The PDK used here is IHP SG13G2 with a modified .lib file: the timing, capacitance and power values were changed, while the .lef, .gds and wire RC files are unchanged. All results below are for the modified .lib, and differ from what the original PDK gives.

### config.mk
export PLATFORM = ihp-sg13g2
export DESIGN_NAME = gray_to_color_stream
export DESIGN_NICKNAME = d
export VERILOG_FILES = /design/src/rtl/gray_to_color_stream.sv
export SDC_FILE = /design/constraint.sdc
export NUM_CORES = 1
export LEC_CHECK = 0
export BUFFER_PORTS_ARGS = -buffer_cell sg13g2_buf_2
export CAP_MARGIN = 30
export CORE_MARGIN = 35
export CORE_UTILIZATION = 50
export CTS_BUF_LIST = sg13g2_buf_8
export DETAILED_ROUTE_END_ITERATION = 8
export LIB_FILES = /design/modified/sg13g2_stdcell_typ_1p20V_25C.lib
export PLACE_DENSITY_LB_ADDON = 0.25
export SYNTH_ARGS = -nofsm -noshare
export SYNTH_HDL_FRONTEND = slang
export SYNTH_SLANG_ARGS = --single-unit
export TNS_END_PERCENT = 50
### constraint.sdc
create_clock -name clk_i -period 0.98 [get_ports clk_i]
set_input_delay 0.196 -clock clk_i [delete_from_list [all_inputs] [get_ports clk_i]]
set_output_delay 0.196 -clock clk_i [all_outputs]
set_load 0.01 [all_outputs]
### src/rtl/gray_to_color_stream.sv
// gray_to_color_stream: expands 8-bit gray pixels into 24-bit {b,g,r} color
// pixels. The output side has a 2-entry buffer, and each buffered pixel is
// tagged with start-of-frame and end-of-line flags taken from raster position
// counters that advance on every input transfer.
// Optional feature: define GRAY_TO_COLOR_SEPIA_EN to replace plain channel
// replication with a sepia tint.
module gray_to_color_stream #(
    parameter int WIDTH  = 640,
    parameter int HEIGHT = 480,
    parameter int XW     = 10,
    parameter int YW     = 9
) (
    input  logic        clk_i,
    input  logic        rst_n_i,
    input  logic        in_valid_i,
    output logic        in_ready_o,
    input  logic [7:0]  in_gray_i,
    output logic        out_valid_o,
    input  logic        out_ready_i,
    output logic [23:0] out_color_o,
    output logic        out_sof_o,
    output logic        out_eol_o,
    output logic        frame_done_o
);

    localparam logic [XW-1:0] X_LAST = XW'(WIDTH - 1);
    localparam logic [YW-1:0] Y_LAST = YW'(HEIGHT - 1);

    typedef struct packed {
        logic [23:0] color;
        logic        sof;
        logic        eol;
    } entry_t;

    entry_t          mem_q [2];
    logic            wr_ptr_q, rd_ptr_q;
    logic [1:0]      count_q, count_d;
    logic            rdy_en_q;
    logic [XW-1:0]   x_q, x_d;
    logic [YW-1:0]   y_q, y_d;
    logic            frame_done_q, frame_done_d;
    logic            push, pop;
    logic [23:0]     color_map;
    entry_t          head;

    // Ready depends only on registered state, so it never combinationally
    // follows out_ready. rdy_en_q keeps it low until the first clock after reset.
    assign in_ready_o  = rdy_en_q & (count_q != 2'd2);
    assign out_valid_o = (count_q != 2'd0);
    assign push        = in_valid_i & in_ready_o;
    assign pop         = out_valid_o & out_ready_i;
    assign head        = mem_q[rd_ptr_q];

    // Outputs are driven to zero while the buffer is empty.
    always_comb begin
        out_color_o = 24'd0;
        out_sof_o   = 1'b0;
        out_eol_o   = 1'b0;
        if (out_valid_o) begin
            out_color_o = head.color;
            out_sof_o   = head.sof;
            out_eol_o   = head.eol;
        end
    end
    assign frame_done_o = frame_done_q;

    // Gray-to-color mapping, evaluated on the incoming pixel so it adds no latency.
`ifdef GRAY_TO_COLOR_SEPIA_EN
    logic [9:0] r_wide;
    logic [7:0] r_sep, b_sep;
    always_comb begin
        r_wide    = {2'b00, in_gray_i} + {5'b00000, in_gray_i[7:3]} + 10'd16;
        r_sep     = (r_wide > 10'd255) ? 8'hFF : r_wide[7:0];
        b_sep     = in_gray_i - {2'b00, in_gray_i[7:2]};
        color_map = {b_sep, in_gray_i, r_sep};
    end
`else
    always_comb begin
        color_map = {in_gray_i, in_gray_i, in_gray_i};
    end
`endif

    // Next-state for occupancy, raster position and frame-done pulse.
    always_comb begin
        count_d      = count_q;
        x_d          = x_q;
        y_d          = y_q;
        frame_done_d = 1'b0;
        case ({push, pop})
            2'b10:   count_d = count_q + 2'd1;
            2'b01:   count_d = count_q - 2'd1;
            default: count_d = count_q;
        endcase
        if (push) begin
            if (x_q == X_LAST) begin
                x_d = '0;
                if (y_q == Y_LAST) begin
                    y_d          = '0;
                    frame_done_d = 1'b1;
                end else begin
                    y_d = y_q + YW'(1);
                end
            end else begin
                x_d = x_q + XW'(1);
            end
        end
    end

    // Buffer storage, pointers and control state; reset discards buffered pixels.
    always_ff @(posedge clk_i or negedge rst_n_i) begin
        if (!rst_n_i) begin
            for (int i = 0; i < 2; i++) mem_q[i] <= '0;
            wr_ptr_q     <= 1'b0;
            rd_ptr_q     <= 1'b0;
            count_q      <= 2'd0;
            rdy_en_q     <= 1'b0;
            x_q          <= '0;
            y_q          <= '0;
            frame_done_q <= 1'b0;
        end else begin
            rdy_en_q     <= 1'b1;
            count_q      <= count_d;
            x_q          <= x_d;
            y_q          <= y_d;
            frame_done_q <= frame_done_d;
            if (push) begin
                mem_q[wr_ptr_q] <= '{color: color_map,
                                     sof:   (x_q == '0) && (y_q == '0),
                                     eol:   (x_q == X_LAST)};
                wr_ptr_q        <= ~wr_ptr_q;
            end
            if (pop) rd_ptr_q <= ~rd_ptr_q;
        end
    end

endmodule

### ihp-sg13g2_excerpts/config.mk
# Some lines of ihp-sg13g2/config.mk
# The design's config.mk overrides what is set with ?=.
export DONT_USE_CELLS += \
sg13g2_lgcp_1 \
sg13g2_sighold \
sg13g2_slgcp_1 \
sg13g2_dfrbp_2
export IO_PLACER_V ?= Metal2
export IO_PLACER_H ?= Metal3
export MIN_ROUTING_LAYER    ?= Metal2
export MAX_ROUTING_LAYER    ?= Metal5
### ihp-sg13g2_excerpts/tech.lef
# Some lines of ihp-sg13g2/lef/sg13g2_tech.lef
LAYER Metal1
  TYPE ROUTING ;
  DIRECTION HORIZONTAL ;
  PITCH 0.42 ;
  WIDTH 0.16 ;
END Metal1
LAYER Metal2
  TYPE ROUTING ;
  DIRECTION VERTICAL ;
  PITCH 0.48 ;
  WIDTH 0.20 ;
END Metal2
LAYER Metal3
  TYPE ROUTING ;
  DIRECTION HORIZONTAL ;
  PITCH 0.42 ;
  WIDTH 0.20 ;
END Metal3
LAYER Metal4
  TYPE ROUTING ;
  DIRECTION VERTICAL ;
  PITCH 0.48 ;
  WIDTH 0.20 ;
END Metal4
LAYER Metal5
  TYPE ROUTING ;
  DIRECTION HORIZONTAL ;
  PITCH 0.42 ;
  WIDTH 0.20 ;
END Metal5
# Some lines of ihp-sg13g2/lef/sg13g2_stdcell.lef
SITE CoreSite
  CLASS CORE ;
  SIZE 0.48 BY 3.78 ;
END CoreSite
### ihp-sg13g2_excerpts/setRC.tcl
# Some lines of ihp-sg13g2/setRC.tcl
# Resistance in kohm and capacitance in pF, per um of wire. Final timing uses extracted values instead.
set_layer_rc -layer Metal2 -resistance 2.53519E-03 -capacitance 1.69121E-04
set_layer_rc -layer Metal3 -resistance 1.54329E-03 -capacitance 1.82832E-04
set_layer_rc -layer Metal4 -resistance 6.31424E-04 -capacitance 1.66454E-04
set_layer_rc -layer Metal5 -resistance 6.84051E-04 -capacitance 8.57431E-05
set_wire_rc -signal -resistance 2.07259E-03 -capacitance 1.73072E-04
set_wire_rc -clock -resistance 2.48603E-03 -capacitance 1.44812E-04
### ihp-sg13g2_excerpts/modified/cells.lib
/* modified .lib (not the original values) */
/* Excerpt of the modified library that the flow read. Cells: for some kinds of gate, the type with
   the most total area after synthesis of the first run. It also covers part of the worst setup path
   after layout of the first run. Delay tables are given for some arcs of that path, cut to the rows
   and columns near its slews and loads. Where several tables fit an arc's edges, the slowest sets
   its delay; tables that set no delay on this path are left out. Further tables are examples, with
   their first few index points only. Everything else is left out. */
/* /design/modified/sg13g2_stdcell_typ_1p20V_25C.lib (modified) */
library (sg13g2_stdcell_typ_1p20V_25C) {
  delay_model : table_lookup;
  capacitive_load_unit (1,pf);
  leakage_power_unit : "1pW";
  time_unit : "1ns";
  voltage_unit : "1V";
  input_threshold_pct_fall : 50;
  input_threshold_pct_rise : 50;
  nom_voltage : 1.2;
  output_threshold_pct_fall : 50;
  output_threshold_pct_rise : 50;
  slew_lower_threshold_pct_fall : 20;
  slew_lower_threshold_pct_rise : 20;
  slew_upper_threshold_pct_fall : 80;
  slew_upper_threshold_pct_rise : 80;
  power_lut_template (POWER_7x7ds1) {
    variable_1 : input_transition_time;
    variable_2 : total_output_net_capacitance;
  }
  lu_table_template (TIMING_DELAY_7x7ds1) {
    variable_1 : input_net_transition;
    variable_2 : total_output_net_capacitance;
  }
  power_lut_template (passive_POWER_7x1ds1) {
    variable_1 : input_transition_time;
  }
  cell (sg13g2_a21oi_1) {
    area : 9.072;
    cell_leakage_power : 54.949;
    pin (Y) {
      direction : "output";
      function : "!((A1*A2)+B1)";
      timing () {
        related_pin : "B1";
        timing_sense : negative_unate;
        timing_type : combinational;
        when : "(A1 * !A2)";
        cell_fall (TIMING_DELAY_7x7ds1) {
          index_1 ("0.0186, 0.0966");
          index_2 ("0.001, 0.0234");
          values ( \
            "0.013134, 0.0438683", \
            "0.0259886, 0.0711086" \
          );
        }
      }
    }
    pin (A1) {
      direction : "input";
      capacitance : 0.00382768;
    }
    pin (A2) {
      direction : "input";
      capacitance : 0.00387285;
    }
    pin (B1) {
      direction : "input";
      capacitance : 0.00365543;
    }
  }
  cell (sg13g2_and2_1) {
    area : 9.072;
    cell_leakage_power : 50.9157;
    pin (X) {
      direction : "output";
      function : "(A*B)";
      timing () {
        related_pin : "A";
        timing_sense : positive_unate;
        timing_type : combinational;
        cell_rise (TIMING_DELAY_7x7ds1) {
          index_1 ("0.0186, 0.0966, 0.174");
          index_2 ("0.001, 0.0234");
          values ( \
            "0.0417674, 0.0851017", \
            "0.0620469, 0.105994", \
            "0.0753549, 0.119823" \
          );
        }
      }
    }
    pin (A) {
      direction : "input";
      capacitance : 0.00353416;
    }
    pin (B) {
      direction : "input";
      capacitance : 0.00352521;
    }
  }
  cell (sg13g2_buf_1) {
    area : 7.2576;
    cell_leakage_power : 60.6744;
    pin (X) {
      direction : "output";
      function : "A";
    }
    pin (A) {
      direction : "input";
      capacitance : 0.00344035;
    }
  }
  cell (sg13g2_buf_2) {
    area : 9.072;
    pin (X) {
      direction : "output";
      function : "A";
      timing () {
        related_pin : "A";
        timing_sense : positive_unate;
        timing_type : combinational;
        cell_rise (TIMING_DELAY_7x7ds1) {
          index_1 ("0.0966, 0.174, 0.3294");
          index_2 ("0.001, 0.0468");
          values ( \
            "0.0738716, 0.130131", \
            "0.0930091, 0.150439", \
            "0.120706, 0.181476" \
          );
        }
        cell_fall (TIMING_DELAY_7x7ds1) {
          index_1 ("0.0186, 0.0966, 0.174");
          index_2 ("0.001, 0.0468, 0.078");
          values ( \
            "0.0482277, 0.0968287, 0.124588", \
            "0.0768897, 0.126518, 0.154344", \
            "0.0957338, 0.146867, 0.174814" \
          );
        }
      }
    }
    pin (A) {
      direction : "input";
      capacitance : 0.00398128;
    }
  }
  cell (sg13g2_dfrbpq_1) {
    area : 48.9888;
    cell_leakage_power : 209.312;
    pin (Q) {
      direction : "output";
      function : "IQ";
      timing () {
        related_pin : "CLK";
        timing_sense : non_unate;
        timing_type : rising_edge;
        cell_fall (TIMING_DELAY_7x7ds1) {
          index_1 ("0.0186, 0.0966");
          index_2 ("0.001, 0.0234, 0.039");
          values ( \
            "0.106457, 0.144291, 0.168174", \
            "0.132407, 0.170329, 0.194306" \
          );
        }
      }
    }
    pin (CLK) {
      direction : "input";
      capacitance : 0.00315744;
      internal_power () {
        rise_power (passive_POWER_7x1ds1) {
          index_1 ("0.0186, 0.0966");
          values ( \
            "0.00883744, 0.0085284" \
          );
        }
      }
    }
    pin (D) {
      direction : "input";
      capacitance : 0.00161837;
    }
    pin (RESET_B) {
      direction : "input";
      capacitance : 0.00579879;
    }
    ff (IQ,IQN) {
      clear : "RESET_B'";
      clocked_on : "CLK";
      next_state : "D";
    }
  }
  cell (sg13g2_inv_1) {
    area : 5.4432;
    cell_leakage_power : 47.2524;
    pin (Y) {
      direction : "output";
      function : "!(A)";
      timing () {
        related_pin : "A";
        timing_sense : negative_unate;
        timing_type : combinational;
        cell_rise (TIMING_DELAY_7x7ds1) {
          index_1 ("0.0186, 0.0966, 0.174");
          index_2 ("0.001, 0.0234, 0.039");
          values ( \
            "0.0113106, 0.0466933, 0.0704754", \
            "0.0219084, 0.0700585, 0.0947881", \
            "0.0272026, 0.0885665, 0.11618" \
          );
        }
      }
    }
    pin (A) {
      direction : "input";
      capacitance : 0.00329757;
    }
  }
  cell (sg13g2_mux2_1) {
    area : 18.144;
    cell_leakage_power : 187.218;
    pin (X) {
      direction : "output";
      function : "(!S*A0)+(S*A1)";
      timing () {
        related_pin : "A0";
        timing_sense : positive_unate;
        timing_type : combinational;
        cell_rise (TIMING_DELAY_7x7ds1) {
          index_1 ("0.0186, 0.0966");
          index_2 ("0.001, 0.0234");
          values ( \
            "0.0505456, 0.0957274", \
            "0.0732667, 0.118661" \
          );
        }
      }
      internal_power () {
        related_pin : "S";
        rise_power (POWER_7x7ds1) {
          index_1 ("0.0186, 0.0966, 0.174");
          index_2 ("0.001, 0.0234");
          values ( \
            "0.00517376, 0.0053907", \
            "0.0051217, 0.00532764", \
            "0.00510391, 0.0052695" \
          );
        }
      }
    }
    pin (A0) {
      direction : "input";
      capacitance : 0.0035313;
    }
    pin (A1) {
      direction : "input";
      capacitance : 0.00366345;
    }
    pin (S) {
      direction : "input";
      capacitance : 0.00641389;
    }
  }
  cell (sg13g2_nand2_1) {
    area : 7.2576;
    cell_leakage_power : 36.5605;
    pin (Y) {
      direction : "output";
      function : "!(A*B)";
      timing () {
        related_pin : "A";
        timing_sense : negative_unate;
        timing_type : combinational;
        cell_rise (TIMING_DELAY_7x7ds1) {
          index_1 ("0.0186, 0.0966, 0.174");
          index_2 ("0.001, 0.0234");
          values ( \
            "0.0140852, 0.0538534", \
            "0.0270975, 0.0802981", \
            "0.0335912, 0.101251" \
          );
        }
      }
    }
    pin (A) {
      direction : "input";
      capacitance : 0.00285707;
    }
    pin (B) {
      direction : "input";
      capacitance : 0.00294834;
    }
  }
  cell (sg13g2_nor2_1) {
    area : 7.2576;
    pin (Y) {
      direction : "output";
      function : "!(A+B)";
      timing () {
        related_pin : "A";
        timing_sense : negative_unate;
        timing_type : combinational;
        cell_rise (TIMING_DELAY_7x7ds1) {
          index_1 ("0.0186, 0.0966");
          index_2 ("0.001, 0.0234, 0.039, 0.0648");
          values ( \
            "0.0255882, 0.105479, 0.160245, 0.250636", \
            "0.0400225, 0.124464, 0.179414, 0.270171" \
          );
        }
      }
    }
    pin (A) {
      direction : "input";
      capacitance : 0.00364882;
    }
    pin (B) {
      direction : "input";
      capacitance : 0.00350287;
    }
  }
  cell (sg13g2_nor4_1) {
    area : 10.8864;
    cell_leakage_power : 57.8618;
    pin (Y) {
      direction : "output";
      function : "!(A+B+C+D)";
    }
    pin (A) {
      direction : "input";
      capacitance : 0.0035841;
    }
    pin (B) {
      direction : "input";
      capacitance : 0.0036036;
    }
    pin (C) {
      direction : "input";
      capacitance : 0.0035668;
    }
    pin (D) {
      direction : "input";
      capacitance : 0.00339911;
    }
  }
  cell (sg13g2_o21ai_1) {
    area : 9.072;
    cell_leakage_power : 58.2544;
    pin (Y) {
      direction : "output";
      function : "!((A1+A2)*B1)";
      timing () {
        related_pin : "A1";
        timing_sense : negative_unate;
        timing_type : combinational;
        cell_rise (TIMING_DELAY_7x7ds1) {
          index_1 ("0.0186, 0.0966, 0.174");
          index_2 ("0.001, 0.0234");
          values ( \
            "0.0561469, 0.187847", \
            "0.0800926, 0.215067", \
            "0.0956626, 0.238363" \
          );
        }
      }
    }
    pin (A1) {
      direction : "input";
      capacitance : 0.00357384;
    }
    pin (A2) {
      direction : "input";
      capacitance : 0.00354104;
    }
    pin (B1) {
      direction : "input";
      capacitance : 0.00340221;
    }
  }
  cell (sg13g2_tiehi) {
    area : 7.2576;
    cell_leakage_power : 34.8397;
    pin (L_HI) {
      direction : "output";
      function : "1";
    }
  }
  cell (sg13g2_xnor2_1) {
    area : 14.5152;
    cell_leakage_power : 77.9068;
    pin (Y) {
      direction : "output";
      function : "!(A^B)";
      timing () {
        related_pin : "A";
        timing_sense : non_unate;
        timing_type : combinational;
        cell_rise (TIMING_DELAY_7x7ds1) {
          index_1 ("0.0186, 0.0966");
          index_2 ("0.001, 0.0234");
          values ( \
            "0.0511323, 0.17523", \
            "0.0770215, 0.205468" \
          );
        }
      }
      internal_power () {
        related_pin : "B";
        rise_power (POWER_7x7ds1) {
          index_1 ("0.0186, 0.0966");
          index_2 ("0.001, 0.0234");
          values ( \
            "0.00532962, 0.00530747", \
            "0.0051037, 0.00520933" \
          );
        }
      }
    }
    pin (A) {
      direction : "input";
      capacitance : 0.00590288;
    }
    pin (B) {
      direction : "input";
      capacitance : 0.00534273;
    }
  }
}
(results with the modified .lib)
# == Cells and area after synthesis of the first run, for the excerpt's cell types ==
# synth_cell_usage
lib_cell,count,total_area_um2
dfrbpq_1,45,2204.5
mux2_1,24,435.5
xnor2_1,14,203.2
nand2_1,20,145.2
buf_1,19,137.9
a21oi_1,12,108.9
and2_1,7,63.5
nor4_1,5,54.4
nor2_1,7,50.8
inv_1,6,32.7
o21ai_1,3,27.2
buf_2,1,9.1
tiehi,1,7.3
other types (15),49,547.9
all cells,213,4027.9

# == Slew, load and delay along the final worst setup path of the first run ==
# Loads are pin plus wire capacitance. Wire resistance can move a delay away from a plain table lookup.
# layout_launch
kind,flip-flop to output port
launch_clock_arrival_ns,0.1484
# layout_arcs
lib_cell,arc,edge_in_out,wire_delay_in_ns,input_slew_ns,fanout,load_pF,arc_delay_ns
dfrbpq_1,CLK -> Q,rise -> fall,0.0000,0.0232,7,0.0340,0.1617
nor2_1,A -> Y,fall -> rise,0.0003,0.0755,5,0.0289,0.1382
buf_2,A -> X,rise -> rise,0.0005,0.1516,7,0.0368,0.1314
a21oi_1,B1 -> Y,rise -> fall,0.0010,0.0681,3,0.0147,0.0455
buf_2,A -> X,fall -> fall,0.0002,0.0590,1,0.0173,0.0804
# layout_capture
arrival_ns,0.7079
t_required_ns,0.7840
slack_ns,0.0761

(results with the modified .lib)
==> results of run 1 <==
-- power groups by stage --
| stage | clock network, uW | logic [uW] | registers, uW |
|---|---|---|---|
| floorplan | 0 | 971 | 2750 |
| global placement | 0 | 1490 | 2840 |
| detailed placement | 0 | 1510 | 2850 |
| CTS | 1040 | 1530 | 2830 |
| global route | 1100 | 1660 | 2870 |
| finish | 1020 | 1480 | 2830 |
-- worst max-delay path by stage --
stage	end	slack, ns	from
final	out_color_o[1]	0.08	count_q[0]$_DFFE_PN0P_
after global routing	out_color_o[15]	0.00004	count_q[0]$_DFFE_PN0P_
after CTS	out_color_o[1]	0.05	count_q[0]$_DFFE_PN0P_
after detailed placement	frame_done_o$_DFF_PN0_	0.13	x_q[0]$_DFFE_PN0P_
after global placement	frame_done_o$_DFF_PN0_	0.16	x_q[0]$_DFFE_PN0P_
after floorplan	mem_q[26]$_DFFE_PN0P_	0.27	in_valid_i
-- synth_stat cells (all sizes together) --
cell type | count | area, sq um
dfrbpq | 45 | 2204
mux2 | 24 | 435.5
buf | 23 | 199.6
nand2 | 20 | 145.2
nand2b | 15 | 136.1
xnor2 | 14 | 203.2
a21oi | 12 | 108.9
nand4 | 8 | 87.09
and2 | 7 | 63.50
nand3 | 7 | 63.50
nor2 | 7 | 50.80
inv | 6 | 32.66
nor4 | 6 | 76.20
nor2b | 3 | 27.22
o21ai | 3 | 27.22
xor2 | 3 | 43.55
and3 | 2 | 25.40
and4 | 2 | 29.03
nor3 | 2 | 25.40
a21o | 1 | 12.70
a22oi | 1 | 10.85
nand3b | 1 | 12.70
tiehi | 1 | 7.258
-- cell families after synthesis --
kind of cell	after synthesis	share of synthesized area
simple gates	80	0.1842
flops	45	0.5473
xor+xnor	17	0.06126
other cells	1	0.001802
mux	24	0.1081
buf+inv	29	0.05766
compound gates	17	0.03963
-- worst max-delay path: stages (launching register included) --
cell and delay [ns]:
dfrbpq_1 0.16, nor2_1 0.14, buf_2 0.13, a21oi_1 0.05
buf_2 0.08
-- layout make-up --
cell class / instances / area, sq um / area share
Clock buffer: 9 / 212.3 / 0.04626
Clock inverter: 3 / 16.33 / 0.003559
Inverter: 6 / 32.66 / 0.007117
Multi-Input combinational cell: 138 / 1584 / 0.3452
Sequential cell: 45 / 2205 / 0.4804
Tie cell: 1 / 7.258 / 0.001582
Timing Repair Buffer: 59 / 531.6 / 0.1159
-- per-stage QoR --
step	cells	util	total power, uW	hold slack, ns	cell area [sq um]
6_report	261	0.5912	5322	0.1860	4589
5_1_grt	261	0.5912	5636	0.1746	4589
4_1_cts	261	0.5912	5407	0.1766	4589
3_5_place_dp	249	0.5617	4364	0.2072	4360
3_3_place_gp	249	0.5617	4331	0.2060	4360
2_1_floorplan	213	-	3725	0.1988	4028
-- registers in the layout (all words and copies together), names as in the netlist --
| name | flops |
|---|---|
| rdy_en_q | 1 |
| x_q | 10 |
| rd_ptr_q | 1 |
| wr_ptr_q | 1 |
| frame_done_o | 1 |
| count_q | 2 |
| y_q | 9 |
| mem_q | 20 |
-- layer usage --
layer,up-vias,global-route usage,part of all wire
Metal5,-,0,0
Metal4,0,0,0.0028
Metal3,6,0.05980,0.45
Metal2,695,0.09061,0.55
Metal1,843,-,-
==> impl_metrics.csv, run 1 <==
group,metric,value,unit
power_and_ir_drop,vdd_drop_max,10.58,mV
cts,clock_latency,0.15,ns
min_path,whs_endpoint,"mem_q[45]$_DFFE_PN0P_",
timing,drv_slew,0,
die,initial_core_util,0.5189,
drt,wl_metal3,3.055,mm
cts,cts_resized,0,
synth,netlist_area,0.004028,sq mm
drt,drt-wirelength-per-cell,26.07,um
power_and_ir_drop,p_seq_frac,0.531,
timing,rsz0062_at_grt,"no",
power_and_ir_drop,pwr-share-comb,0.278,
synth,netlist-cell-type-count,28,
placement,pre_cts_ws,0.1338,ns
synth,postSynthAreaPerCell,18.91,sq um
power_and_ir_drop,p_leak,0.1324,uW
global_route,track_usage,0.03678,
die,ios,41,
timing,relSlewSlack,0.8926,
placement,globalplace.congestion,0.5164,
setup_path,worstPathArrival,0.71,ns
power_and_ir_drop,switching_share,0.3202,
min_path,hold_class,"in -> reg",
setup_path,crit_type,"reg -> out",
cts,clkSinkCount,45,
timing,period_needed,0.9039,ns
synth,syn_nets,225,
setup_path,crit_fanout,7,
synth,syn-instance-count,213,
synth,ys_warn_count,1,
setup_path,worstSetupEndpointType,"output pin",
final_layout,nNetsFinal,272,
die,die_h,159.8,um
global_route,grt_pass1_wl,10.57,mm
die,num_rows,23,
placement,port_buffers,40,
die,design.die.area,0.02552,sq mm
synth,synth_seq_cells,45,
global_route,antenna_found_initial,0,
final_layout,fill_cells,387,
power_and_ir_drop,internal-power,3617,uW
final_layout,n_antenna_cell,0,
timing,fin_setup_tns,0,ns
setup_path,reg2regPathDepth,5,
cts,clk_path_buf_depth,2,
global_route,grt_pass1_vias,1628,
timing,min_period_over_period,0.9223,
setup_path,r2r_slack,0.13,ns
die,core_area,0.007762,sq mm
global_route,grt_max_degree,9,
cts,cts_setup_buffers,0,
die,tap_cells,0,
timing,finClkSkew,0.001933,ns
setup_path,start_kind,"flop",
final_layout,drive_gt1_frac,0.2184,
job,drv_cap,0,
setup_path,timing.rr.start,"x_q[0]$_DFFE_PN0P_",
min_path,min_from,"in_gray_i[1]",
die,fp.dieW,159.8,um
power_and_ir_drop,powerDensity,1160,mW/mm^2
final_layout,area_growth,13.92,%
timing,max_freq,1106,MHz
final_layout,layout_commonest_cell,"dfrbpq_1",
drt,dr.first_iter.drc_count,39,
timing,setup_viol,0,
power_and_ir_drop,pwr-share-clk,0.192,
drt,wl_metal2,3.728,mm
synth,ys_seq_area_frac,0.5473,
cts,hold_buffers,0,
min_path,whs_path_depth,2,
setup_path,r2r_end,"frame_done_o$_DFF_PN0_",
drt,drc,0,
drt,ant_nets,0,
timing,setup_ws,0.07614,ns
global_route,grt_overflow,0,
final_layout,final_cell_mix,"dfrbpq_1, buf_2, mux2_1",
setup_path,crit_required,0.78,ns
drt,num_vias,1544,
drt,wl_metal4,19,um
timing,drv_fanout,0,
drt,routed_wl,6.803,mm
cts,h-tree-depth,3,
cts,cts_tree,"done",
drt,dr.pass1.iters,4,
cts,root_buffer,"buf_8",
power_and_ir_drop,p_sw,1704,uW
drt,avgViaCountPerCell,5.916,
cts,path_clk_slew,0.02,ns
cts,numCtsBuffers,9,
timing,worst_pin_slew,0.2693,ns
timing,hold_viol,0,
run_status,status,"finished, final reports clean",
placement,dp_hpwl,5.379,mm
Power figures use the tool's default switching activity.
==> run 2: changes to the inputs <==
- MAX_ROUTING_LAYER: not set -> Metal4
(results with the modified .lib)
==> impl_metrics.csv, run 2 (same netlist as run 1, synthesis figures left out) <==
group,metric,value,unit
final_layout,final_cell_mix,"dfrbpq_1, buf_2, mux2_1",
cts,clkSinkCount,45,
final_layout,drive_gt1_frac,0.2184,
drt,avgViaCountPerCell,5.881,
timing,worst_pin_slew,0.2748,ns
final_layout,area_growth,13.92,%
job,drv_cap,0,
setup_path,cp_common_cell,"buf_2",
timing,relSlewSlack,0.8904,
power_and_ir_drop,p_leak,0.1324,uW
cts,clock_latency,0.15,ns
global_route,grt_max_degree,9,
drt,drt-wirelength-per-cell,26.15,um
timing,hold_viol,0,
die,initial_core_util,0.5189,
setup_path,worstPathArrival,0.71,ns
setup_path,crit_chain,"nor2_1 > buf_2 > a21oi_1 > buf_2",
drt,dr.pass1.iters,4,
timing,finClkSkew,0.001838,ns
final_layout,layout_commonest_cell,"dfrbpq_1",
timing,fin_setup_tns,0,ns
setup_path,crit_fanout,7,
setup_path,crit_type,"reg -> out",
min_path,hold_class,"in -> reg",
run_status,status,"finished, final reports clean",
global_route,grt_overflow,0,
setup_path,timing.rr.start,"x_q[0]$_DFFE_PN0P_",
placement,globalplace.congestion,0.6398,
cts,cts_setup_buffers,0,
cts,root_buffer,"buf_8",
global_route,grt_pass1_vias,1651,
cts,clk_path_buf_depth,2,
cts,hold_buffers,0,
cts,path_clk_slew,0.02,ns
timing,period_needed,0.9052,ns
setup_path,crit_family,"buffers and inverters",
die,die_h,159.8,um
timing,drv_fanout,0,
drt,routed_wl,6.825,mm
cts,h-tree-depth,3,
setup_path,r2r_end,"frame_done_o$_DFF_PN0_",
cts,cts_tree,"done",
power_and_ir_drop,powerDensity,1158,mW/mm^2
setup_path,critPathLaunch,"count_q[0]$_DFFE_PN0P_",
cts,cts_resized,0,
die,num_rows,23,
drt,num_vias,1535,
die,fp.dieW,159.8,um
setup_path,crit_path_end,"out_color_o[1]",
setup_path,crit_required,0.78,ns
placement,pre_cts_ws,0.1338,ns
final_layout,regMostFlops,"mem_q",
final_layout,reg_top3,"mem_q (20), x_q (10), y_q (9)",
setup_path,slowest_stage,"dfrbpq_1",
final_layout,n_antenna_cell,0,
die,core_area,0.007762,sq mm
die,ios,41,
final_layout,largest_register_ffs,20,
setup_path,r2r_slack,0.13,ns
drt,ant_nets,0,
power_and_ir_drop,vdd_drop_max,10.56,mV
setup_path,cp.depth,4,
cts,numCtsBuffers,9,
timing,setup_viol,0,
placement,dp_hpwl,5.379,mm
placement,port_buffers,40,
die,design.die.area,0.02552,sq mm
final_layout,nNetsFinal,272,
timing,setup_ws,0.07477,ns
timing,max_freq,1105,MHz
setup_path,worst-path-buf-inv,2,
drt,drc,0,
setup_path,reg2regPathDepth,5,
global_route,grt_pass1_wl,10.63,mm
timing,drv_slew,0,
die,tap_cells,0,
timing,rsz0062_at_grt,"no",
global_route,antenna_found_initial,0,
power_and_ir_drop,p_total,5314,uW
setup_path,max_stage_delay,0.16,ns
drt,dr.first_iter.drc_count,40,
timing,min_period_over_period,0.9237,
setup_path,worstSetupEndpointType,"output pin",
setup_path,start_kind,"flop",
global_route,track_usage,0.05120,
==> run 2: cell counts in the layout (fill, tap and decap cells not counted) <==
No cell type changed its count.
==> run 2: final cells by class <==
class / count / area, sq um
fillers: 387 / 3173
flip-flops and latches: 45 / 2205
multi-input cells: 138 / 1584
repair buffers: 59 / 531.6
clock buffers: 9 / 212.3
inverters: 6 / 32.66
clock inverters: 3 / 16.33
tie cells: 1 / 7.258
==> run 2: how the worst min path moves through the flow <==
stage                           from                     to  slack (ns)  depth (start not counted)
6_report                in_gray_i[1]  mem_q[45]$_DFFE_PN0P_        0.19                          2
4_1_cts                 in_gray_i[1]  mem_q[45]$_DFFE_PN0P_        0.18                          2
3_5_place_dp   mem_q[45]$_DFFE_PN0P_  mem_q[45]$_DFFE_PN0P_        0.21                          1
5_1_grt                 in_gray_i[3]  mem_q[21]$_DFFE_PN0P_        0.17                          2
2_1_floorplan     x_q[6]$_DFFE_PN0P_     x_q[6]$_DFFE_PN0P_        0.20                          1
3_3_place_gp   mem_q[48]$_DFFE_PN0P_  mem_q[48]$_DFFE_PN0P_        0.21                          1
==> run 2: metrics by stage <==
stage | std cells | area (sq um) | utilization | hold WS [ns]
final | 261 | 4589 | 0.5912 | 0.1865
after global routing | 261 | 4589 | 0.5912 | 0.1745
after CTS | 261 | 4589 | 0.5912 | 0.1766
after detailed placement | 249 | 4360 | 0.5617 | 0.2072
after global placement | 249 | 4360 | 0.5617 | 0.2060
after floorplan | 213 | 4028 | - | 0.1988
==> run 2: metal layers <==
layer,vias up,wire length (um),global-route usage
Metal1,841,-,-
Metal2,676,3702,0.09147
Metal3,18,3056,0.05980
Metal4,0,66,0
Metal5,-,0,-
==> run 2: power by group <==
part / internal, uW / total, uW / switching, uW
clock network: 487 / 1020 / 531
registers: 2550 / 2830 / 275
logic: 580 / 1470 / 892
